$ cat src/rtl/scoreboard_hazard_unit.sv
// Hazard unit for the 5-stage core: forwarding, load-use, cache-miss and branch-flush control,
// plus a per-register latency scoreboard that stalls decode on hazards against multi-cycle ops.
module scoreboard_hazard_unit #(
   parameter int unsigned REG_AW         = 5,
   parameter int unsigned LAT_W          = 4,
   parameter int unsigned ZERO_HARDWIRED = 1
) (
   input  logic              clk,
   input  logic              rst,
   input  logic [REG_AW-1:0] rs1_d,
   input  logic [REG_AW-1:0] rs2_d,
   input  logic [REG_AW-1:0] rs3_d,
   input  logic [REG_AW-1:0] rd_d,
   input  logic              rs1_used_d,
   input  logic              rs2_used_d,
   input  logic              rs3_used_d,
   input  logic              rd_used_d,
   input  logic [REG_AW-1:0] rs1_e,
   input  logic [REG_AW-1:0] rs2_e,
   input  logic [REG_AW-1:0] rs3_e,
   input  logic [REG_AW-1:0] rd_e,
   input  logic              pc_src_e,
   input  logic              result_src_e_0,
   input  logic              issue_mc_e,
   input  logic [LAT_W-1:0]  lat_e,
   input  logic [REG_AW-1:0] rd_m,
   input  logic              reg_write_m,
   input  logic              result_src_m_0,
   input  logic              cache_data_valid,
   input  logic [REG_AW-1:0] rd_w,
   input  logic              reg_write_w,
   output logic              stall_f,
   output logic              stall_d,
   output logic              stall_e,
   output logic              stall_m,
   output logic              stall_w,
   output logic              flush_d,
   output logic              flush_e,
   output logic [1:0]        forward_a_e,
   output logic [1:0]        forward_b_e,
   output logic [1:0]        forward_c_e,
   output logic              sb_busy_any
);

   localparam int unsigned NREG = 2 ** REG_AW;

   logic [NREG-1:0]             busy_q, busy_d;
   logic [NREG-1:0][LAT_W-1:0]  cnt_q, cnt_d;
   logic                        cache_stall, lw_stall, sb_stall, issue_accept;

   // Register 0 is inert in the integer file.
   function automatic logic live(input logic [REG_AW-1:0] r);
      return (ZERO_HARDWIRED == 0) || (r != '0);
   endfunction

   function automatic logic [1:0] fwd_sel(input logic [REG_AW-1:0] rs,
                                          input logic [REG_AW-1:0] rdm, input logic wm,
                                          input logic [REG_AW-1:0] rdw, input logic ww);
      if (!live(rs))            return 2'b00;
      if (wm && (rs == rdm))    return 2'b10;
      if (ww && (rs == rdw))    return 2'b01;
      return 2'b00;
   endfunction

   always_comb begin
      cache_stall = result_src_m_0 & ~cache_data_valid;
      lw_stall    = result_src_e_0 & live(rd_e) &
                    ((rs1_used_d & (rs1_d == rd_e)) |
                     (rs2_used_d & (rs2_d == rd_e)) |
                     (rs3_used_d & (rs3_d == rd_e)));
      sb_stall    = (rs1_used_d & live(rs1_d) & busy_q[rs1_d]) |
                    (rs2_used_d & live(rs2_d) & busy_q[rs2_d]) |
                    (rs3_used_d & live(rs3_d) & busy_q[rs3_d]) |
                    (rd_used_d  & live(rd_d)  & busy_q[rd_d]);
      issue_accept = issue_mc_e & ~cache_stall & live(rd_e);
   end

   always_comb begin
      busy_d = busy_q;
      cnt_d  = cnt_q;
      if (!cache_stall) begin
         for (int i = 0; i < NREG; i++) begin
            if (busy_q[i]) begin
               if (cnt_q[i] == LAT_W'(1)) begin
                  busy_d[i] = 1'b0;
                  cnt_d[i]  = '0;
               end else begin
                  cnt_d[i] = cnt_q[i] - LAT_W'(1);
               end
            end
         end
      end
      // Applied after the countdown so a same-edge reissue overrides the clear.
      if (issue_accept) begin
         busy_d[rd_e] = 1'b1;
         cnt_d[rd_e]  = (lat_e == '0) ? LAT_W'(1) : lat_e;
      end
   end

   always_ff @(posedge clk) begin
      if (rst) begin
         busy_q <= '0;
         cnt_q  <= '0;
      end else begin
         busy_q <= busy_d;
         cnt_q  <= cnt_d;
      end
   end

   always_comb begin
      stall_f     = rst | lw_stall | sb_stall | cache_stall;
      stall_d     = stall_f;
      stall_e     = cache_stall & ~rst;
      stall_m     = stall_e;
      stall_w     = stall_e;
      flush_d     = rst | pc_src_e;
      // E holds during a cache stall so the hazard is re-evaluated afterwards.
      flush_e     = rst | ((lw_stall | sb_stall | pc_src_e) & ~cache_stall);
      forward_a_e = rst ? 2'b00 : fwd_sel(rs1_e, rd_m, reg_write_m, rd_w, reg_write_w);
      forward_b_e = rst ? 2'b00 : fwd_sel(rs2_e, rd_m, reg_write_m, rd_w, reg_write_w);
      forward_c_e = rst ? 2'b00 : fwd_sel(rs3_e, rd_m, reg_write_m, rd_w, reg_write_w);
      sb_busy_any = |busy_q;
   end

endmodule

$ cat config.mk
export PLATFORM = asap7
export DESIGN_NAME = scoreboard_hazard_unit
export DESIGN_NICKNAME = d
export VERILOG_FILES = /design/src/rtl/scoreboard_hazard_unit.sv
export SDC_FILE = /design/constraint.sdc
export NUM_CORES = 1
export LEC_CHECK = 0
export ABC_CLOCK_PERIOD_IN_PS = 640
export BUFFER_PORTS_ARGS = -buffer_cell BUFx4_ASAP7_75t_R
export CAP_MARGIN = 20
export CORE_ASPECT_RATIO = 0.5
export CORE_UTILIZATION = 40
export CORNER = BC
export CTS_BUF_LIST = BUFx4_ASAP7_75t_R BUFx8_ASAP7_75t_R
export DETAILED_ROUTE_END_ITERATION = 6
export PLACE_DENSITY = 0.57
export SETUP_SLACK_MARGIN = 15.0
export SYNTH_ARGS = -nofsm -noshare
export SYNTH_HDL_FRONTEND = slang
export SYNTH_SLANG_ARGS = --single-unit
$ cat constraint.sdc
# times in ps, capacitances in fF
create_clock -name clk -period 640 [get_ports clk]
set_clock_uncertainty 10 [all_clocks]
set_input_delay 192 -clock clk [delete_from_list [all_inputs] [get_ports clk]]
set_output_delay 192 -clock clk [all_outputs]
set_load 10 [all_outputs]
# Word level (Yosys, flattened, before mapping)
# Cells that the tools add are included.
# W data, S select, Z words.
[word_totals] register_bits=160 output_inout_bits=14
[classes] eq_ne=41 n_reduce_logical=17 bitwise_logic=34 addsub=32 n_lt_le_gt_ge=6 mux=182
[ops] cell="$mux W4" n=66
[ops] cell="$mux W128" n=2
[ops] cell="$bwmux W128" n=1
[ops] cell="$eq A4 B1 Y1 const B" n=32
[ops] cell="$sub A4 B1 Y4 const B" n=32
[ops] cell="$mux W1" n=84
[ops] cell="$mux W32" n=2
[ops] cell="$eq A5 B5 Y1" n=9
[ops] cell="$mux W2" n=21
[ops] cell="$reduce_bool A5 Y1" n=8
[ops] cell="$or A32 B32 Y32" n=1
[ops] cell="$reduce_or A32 Y1" n=1
[ops] cell="$lt A5 B6 Y1 const B" n=5
[ops] cell="$bmux W1 S5" n=4
[ops] cell="$demux W4 S5" n=1
[ops] cell="$and A1 B1 Y1" n=18
[ops] cell="$or A1 B1 Y1" n=12
[ops] cell="$logic_and A1 B1 Y1" n=7
[ops] cell="$demux W1 S5" n=1
[ops] cell="$ge A5 B1 Y1 const B" n=1
[ops] cell="$logic_not A4 Y1" n=1
[ops] cell="$not A1 Y1" n=3

# Logic depth before layout (Yosys ltp)
# Gate-level depths: netlist (run 1).
[depth] ltp_word=10 depth_mapped=10 ltp_nobuf=7

# Least setup slack after synthesis (run 1)
# Ideal clock, no wire load.
[synth_path] path_kind="in2out" start="input port rs1_d[0]" end="output port stall_f" path_slack_ps=6.3 path_buffers=2 path_stages=9 arrival_ps=431.7 path_cell_list="BUFx2 -> INVx1 -> OA211x2 -> OA33x2 -> AND3x1 -> OA221x2 -> OR4x1 -> OR4x1 -> BUFx2"
[synth_between] elab_chain_cells=8 elab_cells_between_ends=16
[synth_lines] item="start: declaration" line_no="10" text="input logic [REG_AW-1:0] rs1_d,"
[synth_lines] item="$bmux W1 S5, or another cell as far along" line_no="71" text="sb_stall = (rs1_used_d & live(rs1_d) & busy_q[rs1_d]) |"
[synth_lines] item="$mux W1 (not written as such), or another cell as far along" line_no="71"
[synth_lines] item="$and A1 B1 Y1 or $or A1 B1 Y1 (tied branches)" line_no="71, 68"
[synth_lines] item="$or A1 B1 Y1 (on tied branches)" line_no="71, 69"
[synth_lines] item="$or A1 B1 Y1 or $and A1 B1 Y1 (tied branches)" line_no="72, 67"
[synth_lines] item="$or A1 B1 Y1 (on tied branches)" line_no="73, 111"
[synth_lines] item="$or A1 B1 Y1 * (2 in a row)" line_no="111" text="stall_f = rst | lw_stall | sb_stall | cache_stall;"
[synth_lines] item="end: declaration" line_no="32" text="output logic stall_f,"
# Mark *: on every way between the ends. The rest lies on a longest branch, timed or not. The select of a mux whose other input is x is not followed.

# Worst setup path after layout (run 1)
[layout_path] start="input port rs1_d[1]" end="output port stall_f"
# Same word-level chain as after synthesis.

==> results.md, run 1 <==
* GPL Wtd Cong at 0.5843
* CP endpoint kind: output pin
* Layout Nets at 1488
* Final setup viols at 0
* Setup repair bufs after CTS at 0
* Crit Path Class: input port to output pin
* Net Sw Frac at 0.2768
* Fill count at 2046
* Final Critical Period at 624.9 ps
* Internal power at 0.0006131 W
* Area leader, netlist: DFFHQNx1
* Ys Warns at 1
* Worst Max-Slew Pin Slew at 179.5 ps
* Hold-critical path depth at 2
* Ports at 81
* Post-route ant nets at 0
* R2r setup slk at 446 ps
* Fmax at 1600 MHz
* Synth area leaders: DFFHQNx1, XNOR2x2, NAND2x1
* Worst Hold End: busy_q[29]$_SDFF_PP0_
* VDD IR max at 1.433 mV
* Die area at 506.3 um^2
* Port buffer count at 80
* Seq pwr share at 0.463
* Reg-to-Reg End: cnt_q[7]$_SDFF_PP0_
* Routed vias at 12.58k
* Antenna cells at 0
* Clock slew at reported path FFs at 13 ps
* Net count after synthesis at 1481
* Hold Fails Final Rpt at 0
* Tcrit/Tclk final at 0.9763
* Vias/cell at 8.027
* Leak Pwr at 129.6 nW
* Post-Synthesis Cells at 1414
* CP delay by family, top: simple AND/OR/NAND/NOR gates
* Die Wd at 30.84 um
* Global route overflow at 0
* Vias in the first global route at 11.68k
* Setup_tns at 0 ps
* Min-delay worst type: register to register
* Top cells by count, synth: DFFHQNx1, NAND2x1, INVx1, AND2x2, OA21x2
* Worst EP required at 438 ps
* Dpl hpwl at 2804 um
* CTS sink cnt at 160
* Pre-CTS setup slack at 14.11 ps
* Pre-antenna DRT Iters at 4
* RR Startpoint: busy_q[1]$_SDFF_PP0_
* Most frequent cell after synthesis: DFFHQNx1
* CP max stage cell: OR4x2
* Layout area overhead at 5.601%
* Num CTS Buffers at 17
* Hold path start: busy_q[29]$_SDFF_PP0_
* Top FF cell, synth: DFFHQNx1
* Worst path cell trace: BUFx4 > BUFx6f > NAND2x1 > OA211x2 > OA33x2 > AND3x1 > OA221x2 > OR4x1 > OR4x2 > BUFx4
* Routing usage on M4 at 0.02153
* Clock latency on the worst-skew pair at 51 ps
* M3 global-route usage at 0.2034
* Synth cell types at 31
* Busiest grt layer: M2
* CP Max Fanout at 24
* Logic gate share of total power at 0.182
* Most Frequent Cell on Critical Path: BUFx4
* Global-route wire length before repair at 6161 um
* Fin worst setup slack at 15.15 ps
* M2 Use GR at 0.2239
* Hold_buf cts at 0
* Buffer levels on the longest clock path at 2
* Fraction of layout cells with a size suffix above 1 at 0.3919
* Worst setup SP type: input port
* Sw Pwr at 0.0002348 W
* Register area share after synthesis at 0.2805
* RSZ-0062 raised after global routing: true
* Largest net degree at the start of global routing at 87
* Clock share of power at 0.355
* CTS tree: done
* Post-synth top area share at 0.2805
* Cell row count at 53
* Seq cells post-synth at 160
* Post-Syn Area per Cell at 0.1176 um^2
* Core ar. at 411.9 um^2
* Wirelength per Cell at 2.599 um
* Die H at 16.42 um
* Initial DRC Count at 266
* Status: finished, final reports clean
* GR Util All Layers at 0.09710
* H-Tree Level Count at 4
* Slew headroom at 0.4392
* Initial Util at 0.4038
* Crit path buffers/inverters at 3
* Root buffer cell: BUFx8
* Detailed-route wire length at 4073 um
* Arrival @ worst endpoint at 423 ps
* Max Cap Viol at 0
* R2r worst-path depth at 6
* Crit path largest cell delay at 33 ps
* Netlist Area Pre-Place at 166.3 um^2
* Pwr Density at 4828 mW/mm^2
* Final Max Slew Viols at 0
* Drt drc at 0
* Ys async rst share at 0
==> layout make-up <==
class,count,area (um^2),area share
Tap cell,133,3.878,0.02208
Clock inverter,9,0.7290,0.004150
Sequential cell,160,46.66,0.2656
Timing Repair Buffer,89,9.113,0.05188
Multi-Input combinational cell,1034,106.3,0.6054
Clock buffer,23,3.660,0.02084
Inverter,119,5.278,0.03005
==> repair_timing <==
action / in CTS / in global routing
pin swaps: 0 / 0
gates resized for setup: 1 / 2
endpoints found under the setup margin: 2 / 2
==> cells by family after synthesis <==
group           Yosys count  share of synthesized area
xor+xnor                107                     0.1032
flops                   160                     0.2805
buf+inv                 220                    0.08065
compound gates          345                     0.2162
simple gates            582                     0.3195
==> cell usage in the layout (no fill, tap or decap), types with 7 or more instances in the layout <==
cell type  instances
DFFHQNx1         160
OAI21x1           10
NAND2x1          155
OA211x2           67
INVx1            115
AND5x1            40
OR2x2             27
BUFx4             84
AND3x1            41
OA21x2           112
AO21x1           109
NOR2x1           109
OR3x1             30
AND2x2           112
BUFx3              7
BUFx8             18
XNOR2x2           92
AND4x1            51
OR4x1              9
XOR2x2            15
AOI21x1           36
==> state kept, by name, indices dropped and copies added, names as in the netlist <==
name and cells:
cnt_q 128, busy_q 32
==> metrics by stage <==
stage / cell area (um^2) / power (W) / cells / hold WS (ps) / utilization
after detailed placement: 171.2 / 0.0005585 / 1535 / 42.57 / 0.4157
after global routing: 175.6 / 0.0008682 / 1567 / 44.53 / 0.4265
after floorplan: 166.3 / 0.0005303 / 1414 / 34.88 / -
final: 175.6 / 0.0008480 / 1567 / 42.44 / 0.4265
after CTS: 175.6 / 0.0008511 / 1567 / 43.01 / 0.4264
after global placement: 171.2 / 0.0005573 / 1535 / 42.95 / 0.4157
==> metal layers <==
metal,wire (um),vias to the layer above,part of all wire
M7,0,-,0
M6,0,0,0
M5,102,0,0.025
M4,293,101,0.072
M3,1990,651,0.49
M2,1687,7008,0.41
M1,-,4818,-
==> worst min-delay path: cells and delay by family (launching register included) <==
family | cells | cell delay, ps
compound gates | 2 | 21
flops | 1 | 43
==> power by group through the flow <==
stage	Combinational, W	Clock (W)	Sequential [W]
4_1_cts	0.000154	0.000305	0.000393
2_1_floorplan	0.000127	0	0.000403
5_1_grt	0.000160	0.000316	0.000393
3_3_place_gp	0.000152	0	0.000405
6_report	0.000154	0.000301	0.000393
3_5_place_dp	0.000153	0	0.000405
==> worst max path at each step <==
stage               cells after the start      from  slack, ps      end
finish                                 10  rs1_d[1]         15  stall_f
global route                           10  rs1_d[1]         14  stall_f
CTS                                     9  rs3_d[0]         18  stall_f
detailed placement                      9  rs2_d[1]         14  stall_f
global placement                        9  rs2_d[1]         16  stall_d
floorplan                               9  rs1_d[0]         16  stall_f
Note: power is estimated with default switching activity, not from simulation.
==> run 2, diff against run 1 <==
--- a/config.mk
+++ b/config.mk
@@ -13,7 +13,6 @@
 export CORNER = BC
 export CTS_BUF_LIST = BUFx4_ASAP7_75t_R BUFx8_ASAP7_75t_R
 export DETAILED_ROUTE_END_ITERATION = 6
-export PLACE_DENSITY = 0.57
 export SETUP_SLACK_MARGIN = 15.0
 export SYNTH_ARGS = -nofsm -noshare
 export SYNTH_HDL_FRONTEND = slang
==> run 2 against run 1 <==
- utilization barely moved
- via count fell by 1.1%
- worst setup slack improved by 3.5 ps
- sequential share of layout area barely moved
- critical path depth fell by 1
- non-clock buffer count fell by 1
- critical endpoint unchanged
- count of clock-buffer cells in the layout rose by 1
==> results.md, run 2 (synthesized netlist as in run 1, its figures left out) <==
* Min-delay worst type: register to register
* Tcrit/Tclk final at 0.9709
* Buffer levels on the longest clock path at 2
* Final Max Slew Viols at 0
* Most frequent cells in the layout: DFFHQNx1, NAND2x1, INVx1, OA21x2, AND2x2
* Setup_tns at 0 ps
* Worst setup SP type: input port
* Die Wd at 30.84 um
* Cell row count at 53
* Num CTS Buffers at 17
* Slew headroom at 0.4378
* Clock latency on the worst-skew pair at 50 ps
* Footprint of the multi-input gates at 106.3 um^2
* Pwr Density at 4850 mW/mm^2
* Layout area overhead at 5.505%
* H-Tree Level Count at 4
* Final total power at 0.0008511 W
* Fin worst setup slack at 18.62 ps
* Commonest non-fill, non-tap cell in the layout: DFFHQNx1
* Ports at 81
* Leak Pwr at 129.4 nW
* Post-route ant nets at 0
* Drt drc at 0
* Vias in the first global route at 11.47k
* RSZ-0062 raised after global routing: false
* Global-route wire length before repair at 6017 um
* Clock slew at reported path FFs at 12 ps
* Fmax at 1609 MHz
* Setup repair bufs after CTS at 0
* CTS tree: done
* Vias/cell at 7.953
* Antenna cells at 0
* Fraction of layout cells with a size suffix above 1 at 0.3906
* Routed vias at 12.44k
* Die H at 16.42 um
* Root buffer cell: BUFx8
* Core ar. at 411.9 um^2
* Top Registers: cnt_q (128), busy_q (32)
* GPL Wtd Cong at 0.5752
* M2 wire length at 1635 um
* Worst Max-Slew Pin Slew at 179.9 ps
* Largest net degree at the start of global routing at 70
* Hold Fails Final Rpt at 0
* Wire length on M3 at 1953 um
* Post-layout util at 0.4261
* Max Cap Viol at 0
* Worst EP required at 438 ps
* Global route overflow at 0
* Reg area at 46.66 um^2
* Port buffer count at 80
* Number of flip-flops under the largest register name at 128
* Detailed-route wire length at 4004 um
* Arrival @ worst endpoint at 419 ps
* Final setup viols at 0
* Fin Hold WS at 43.77 ps
* Fill count at 2027
* CTS sink cnt at 160
* Die area at 506.3 um^2
* Status: finished, final reports clean
* Pre-antenna DRT Iters at 4
* Initial DRC Count at 272
* CP Max Fanout at 34
* Initial Util at 0.4038
* WL M4 at 297 um
* Wirelength per Cell at 2.560 um
* CP endpoint kind: output pin
* GR Util All Layers at 0.09487
* Layout Nets at 1487
* VDD IR max at 1.592 mV
* Most flops, register: cnt_q
* Final Critical Period at 621.4 ps
* Crit Path Class: input port to output pin
* Dpl hpwl at 2746 um
* Pre-CTS setup slack at 15.49 ps
run 2: metal layers:
metal,track usage,up-vias,part of all wire
M2,0.2157,6871,0.41
M1,-,4814,-
M4,0.02288,95,0.074
M5,0.02390,2,0.028
M3,0.1968,655,0.49
M7,0.001254,-,0.0012
M6,0.0001204,2,0
run 2: metrics by stage:
step	area (um^2)	std cells
after CTS	175.4	1564
after global placement	171.0	1534
after floorplan	166.3	1414
after global routing	175.5	1564
after detailed placement	171.0	1534
final	175.5	1564
run 2: worst max-delay path, cell delays in order:
cell and delay [ps]:
BUFx4f 26, NAND2x1 9, OA211x2 27, OA21x2 17, OR5x1 30, AND5x1 20, OR4x1 29, OR4x2 33
BUFx4 27
run 2: worst paths after layout:
check	start	to	slack [ps]	depth (start not counted)
hold / removal	busy_q[29]$_SDFF_PP0_	busy_q[29]$_SDFF_PP0_	44	2
setup reg to reg	busy_q[16]$_SDFF_PP0_	cnt_q[67]$_SDFF_PP0_	441	6
setup / recovery	rs2_d[1]	stall_f	19	9
hold reg to reg	busy_q[29]$_SDFF_PP0_	busy_q[29]$_SDFF_PP0_	44	2
run 2: area by class of cell:
type / count / area share
Timing Repair Buffer: 88 / 0.05068
Inverter: 119 / 0.03016
Multi-Input combinational cell: 1034 / 0.6059
Clock inverter: 6 / 0.002160
Clock buffer: 24 / 0.02310
Sequential cell: 160 / 0.2659
Tap cell: 133 / 0.02210
run 2: repair_timing:
action | 4_1_cts | 5_1_grt
hold buffers | 0 | 0
gates resized for setup | 0 | 4
setup endpoints to repair | 0 | 2
run 2: report_power, final:
part | switching (W) | leakage, nW | total [W] | internal, W
combinational | 0.0000792 | 99.3 | 0.000153 | 0.0000740
sequential | 0.00000627 | 26.4 | 0.000393 | 0.000386
clock | 0.000140 | 3.73 | 0.000305 | 0.000165
total | 0.000225 | 129 | 0.000851 | 0.000626
==> run 3, diff against run 2 <==
--- a/config.mk
+++ b/config.mk
@@ -5,7 +5,7 @@
 export SDC_FILE = /design/constraint.sdc
 export NUM_CORES = 1
 export LEC_CHECK = 0
-export ABC_CLOCK_PERIOD_IN_PS = 640
+export ABC_CLOCK_PERIOD_IN_PS = 615
 export BUFFER_PORTS_ARGS = -buffer_cell BUFx4_ASAP7_75t_R
 export CAP_MARGIN = 20
 export CORE_ASPECT_RATIO = 0.5
==> constraint.sdc (replaced) <==
# times in ps, capacitances in fF
create_clock -name clk -period 615 [get_ports clk]
set_clock_uncertainty 10 [all_clocks]
set_input_delay 184.5 -clock clk [delete_from_list [all_inputs] [get_ports clk]]
set_output_delay 184.5 -clock clk [all_outputs]
set_load 10 [all_outputs]
==> run 3 against run 2 <==
- combinational power increased by 6%
- global-route usage up 0.081 points
- critical path depth unchanged
- via count rose by 1.8%
- final area is 0.53% higher
- largest cell class unchanged
- cell count is 0.38% higher
- clock power rose by 3%
- die area unchanged
- highest routed layer is now M5
- worst setup slack improved by 0.32 ps
- count of clock-buffer cells in the layout down 5
- register-to-register slack worse by 22 ps
- hold slack better by 0.25 ps
- largest power group unchanged
==> results.md, run 3 (synthesized netlist as in run 1, its figures left out) <==
* Final setup viols at 0
* Post-Layout Cell Count at 1570
* Number of flip-flops under the largest register name at 128
* Hold_buf cts at 0
* Largest net degree at the start of global routing at 64
* Arrival @ worst endpoint at 402 ps
* Core ar. at 411.9 um^2
* Vias/cell at 8.062
* Crit Path Class: input port to output pin
* Pre-antenna DRT Iters at 4
* Detailed-route wire length at 4031 um
* CP endpoint kind: output pin
* Fill count at 2031
* Post-route ant nets at 0
* Dpl hpwl at 2756 um
* Slew headroom at 0.5139
* Commonest non-fill, non-tap cell in the layout: DFFHQNx1
* Worst Max-Slew Pin Slew at 155.6 ps
* Top Registers: cnt_q (128), busy_q (32)
* Final total power at 0.0008838 W
* Initial DRC Count at 345
* Most flops, register: cnt_q
* Placed Cells at 1537
* Critical Path Source: rs1_d[2]
* VDD IR max at 1.455 mV
* Die H at 16.42 um
* Antenna cells at 0
* Clock latency on the worst-skew pair at 50 ps
* Buffer levels on the longest clock path at 2
* Drt drc at 0
* Post-layout util at 0.4283
* Clock share of power at 0.355
* GPL Wtd Cong at 0.5940
* Worst EP required at 421 ps
* Initial Util at 0.4038
* Port buffer count at 80
* Fraction of layout cells with a size suffix above 1 at 0.3953
* Net Sw Frac at 0.2858
* Layout Nets at 1491
* Num CTS Buffers at 17
* Leak Pwr at 130.2 nW
* Pwr Density at 5010 mW/mm^2
* Sw Pwr at 0.0002526 W
* Wirelength per Cell at 2.568 um
* Seq pwr share at 0.462
* Worst setup SP type: input port
* Status: finished, final reports clean
* Final Critical Period at 596.1 ps
* RSZ-0062 raised after global routing: false
* Cell row count at 53
* CTS tree: done
* Root buffer cell: BUFx8
* Ports at 81
* Final Max Slew Viols at 0
* RR Startpoint: busy_q[14]$_SDFF_PP0_
* Global-route wire length before repair at 6120 um
* Global route overflow at 0
* Internal power at 0.0006311 W
* Hold Fails Final Rpt at 0
* GR Util All Layers at 0.09568
* Most frequent cells in the layout: DFFHQNx1, NAND2x1, INVx1, OA21x2, AND2x2
* CP Max Fanout at 9
* Tcrit/Tclk final at 0.9692
* Logic gate share of total power at 0.183
* Max Cap Viol at 0
* Layout area overhead at 6.066%
* Hold path start: busy_q[0]$_SDFF_PP0_
* Setup_tns at 0 ps
* Die area at 506.3 um^2
* Vias in the first global route at 11.63k
* Fmax at 1678 MHz
* Routed vias at 12.66k
* Clock slew at reported path FFs at 15 ps
* CTS sink cnt at 160
* H-Tree Level Count at 4
* Min-delay worst type: register to register
* Die Wd at 30.84 um
-- run 3: cell count changes in the layout (fill, tap and decap cells not counted), sizes merged --
cell	change
BUF	-1
CKINVDC	+1
INV	+6
-- run 3: critical path, stage by stage --
cell,delay [ps]
BUFx4,20
INVx2,13
OA211x2,30
OR3x1,22
AO31x2,16
OA221x2,26
OR4x1,30
OR4x2,36
BUFx6f,19
-- run 3: metal layers --
layer	vias up	wire length (um)	global-route usage
M7	-	0	0
M6	0	0	0
M5	0	85	0.01825
M4	81	353	0.02447
M3	714	1988	0.2004
M2	7039	1604	0.2196
M1	4824	-	-
-- run 3: layout make-up --
type | instances | area, um^2 | share of cell area
Clock buffer | 19 | 3.324 | 0.01884
Clock inverter | 13 | 1.254 | 0.007107
Inverter | 119 | 5.322 | 0.03017
Multi-Input combinational cell | 1034 | 106.3 | 0.6027
Sequential cell | 160 | 46.66 | 0.2645
Tap cell | 133 | 3.878 | 0.02198
Timing Repair Buffer | 92 | 9.652 | 0.05471
-- run 3: final timing paths --
kind | slack (ps) | depth (start not counted) | end
worst min-delay path | 44 | 2 | busy_q[0]$_SDFF_PP0_
worst min register to register | 44 | 2 | busy_q[0]$_SDFF_PP0_
worst max register to register | 419 | 6 | cnt_q[59]$_SDFF_PP0_
worst max-delay path | 19 | 9 | stall_d
-- run 3: power by group through the flow --
stage,clock network [W],logic [W],registers (W)
final,0.000314,0.000162,0.000408
after detailed placement,0,0.000159,0.000421
after global routing,0.000326,0.000168,0.000408
after floorplan,0,0.000133,0.000419
after CTS,0.000315,0.000160,0.000408
after global placement,0,0.000158,0.000421
-- run 3: what timing repair did --
| item | in CTS | in global routing |
|---|---|---|
| gates cloned | 0 | 1 |
| pin swaps | 0 | 3 |
| endpoints found under the setup margin | 3 | 3 |
| hold endpoints to repair | 0 | 0 |
| setup buffers | 0 | 0 |
| resized for setup | 3 | 13 |
-- run 3: through the flow --
step                worst slack (ps)  instance area (um^2)  hold WS [ps]
floorplan                      15.51                 166.4         34.88
global placement               8.068                 171.3         42.90
detailed placement             7.001                 171.3         42.88
CTS                            12.15                 176.0         43.79
global route                   16.02                 176.4         45.44
finish                         18.94                 176.4         44.02
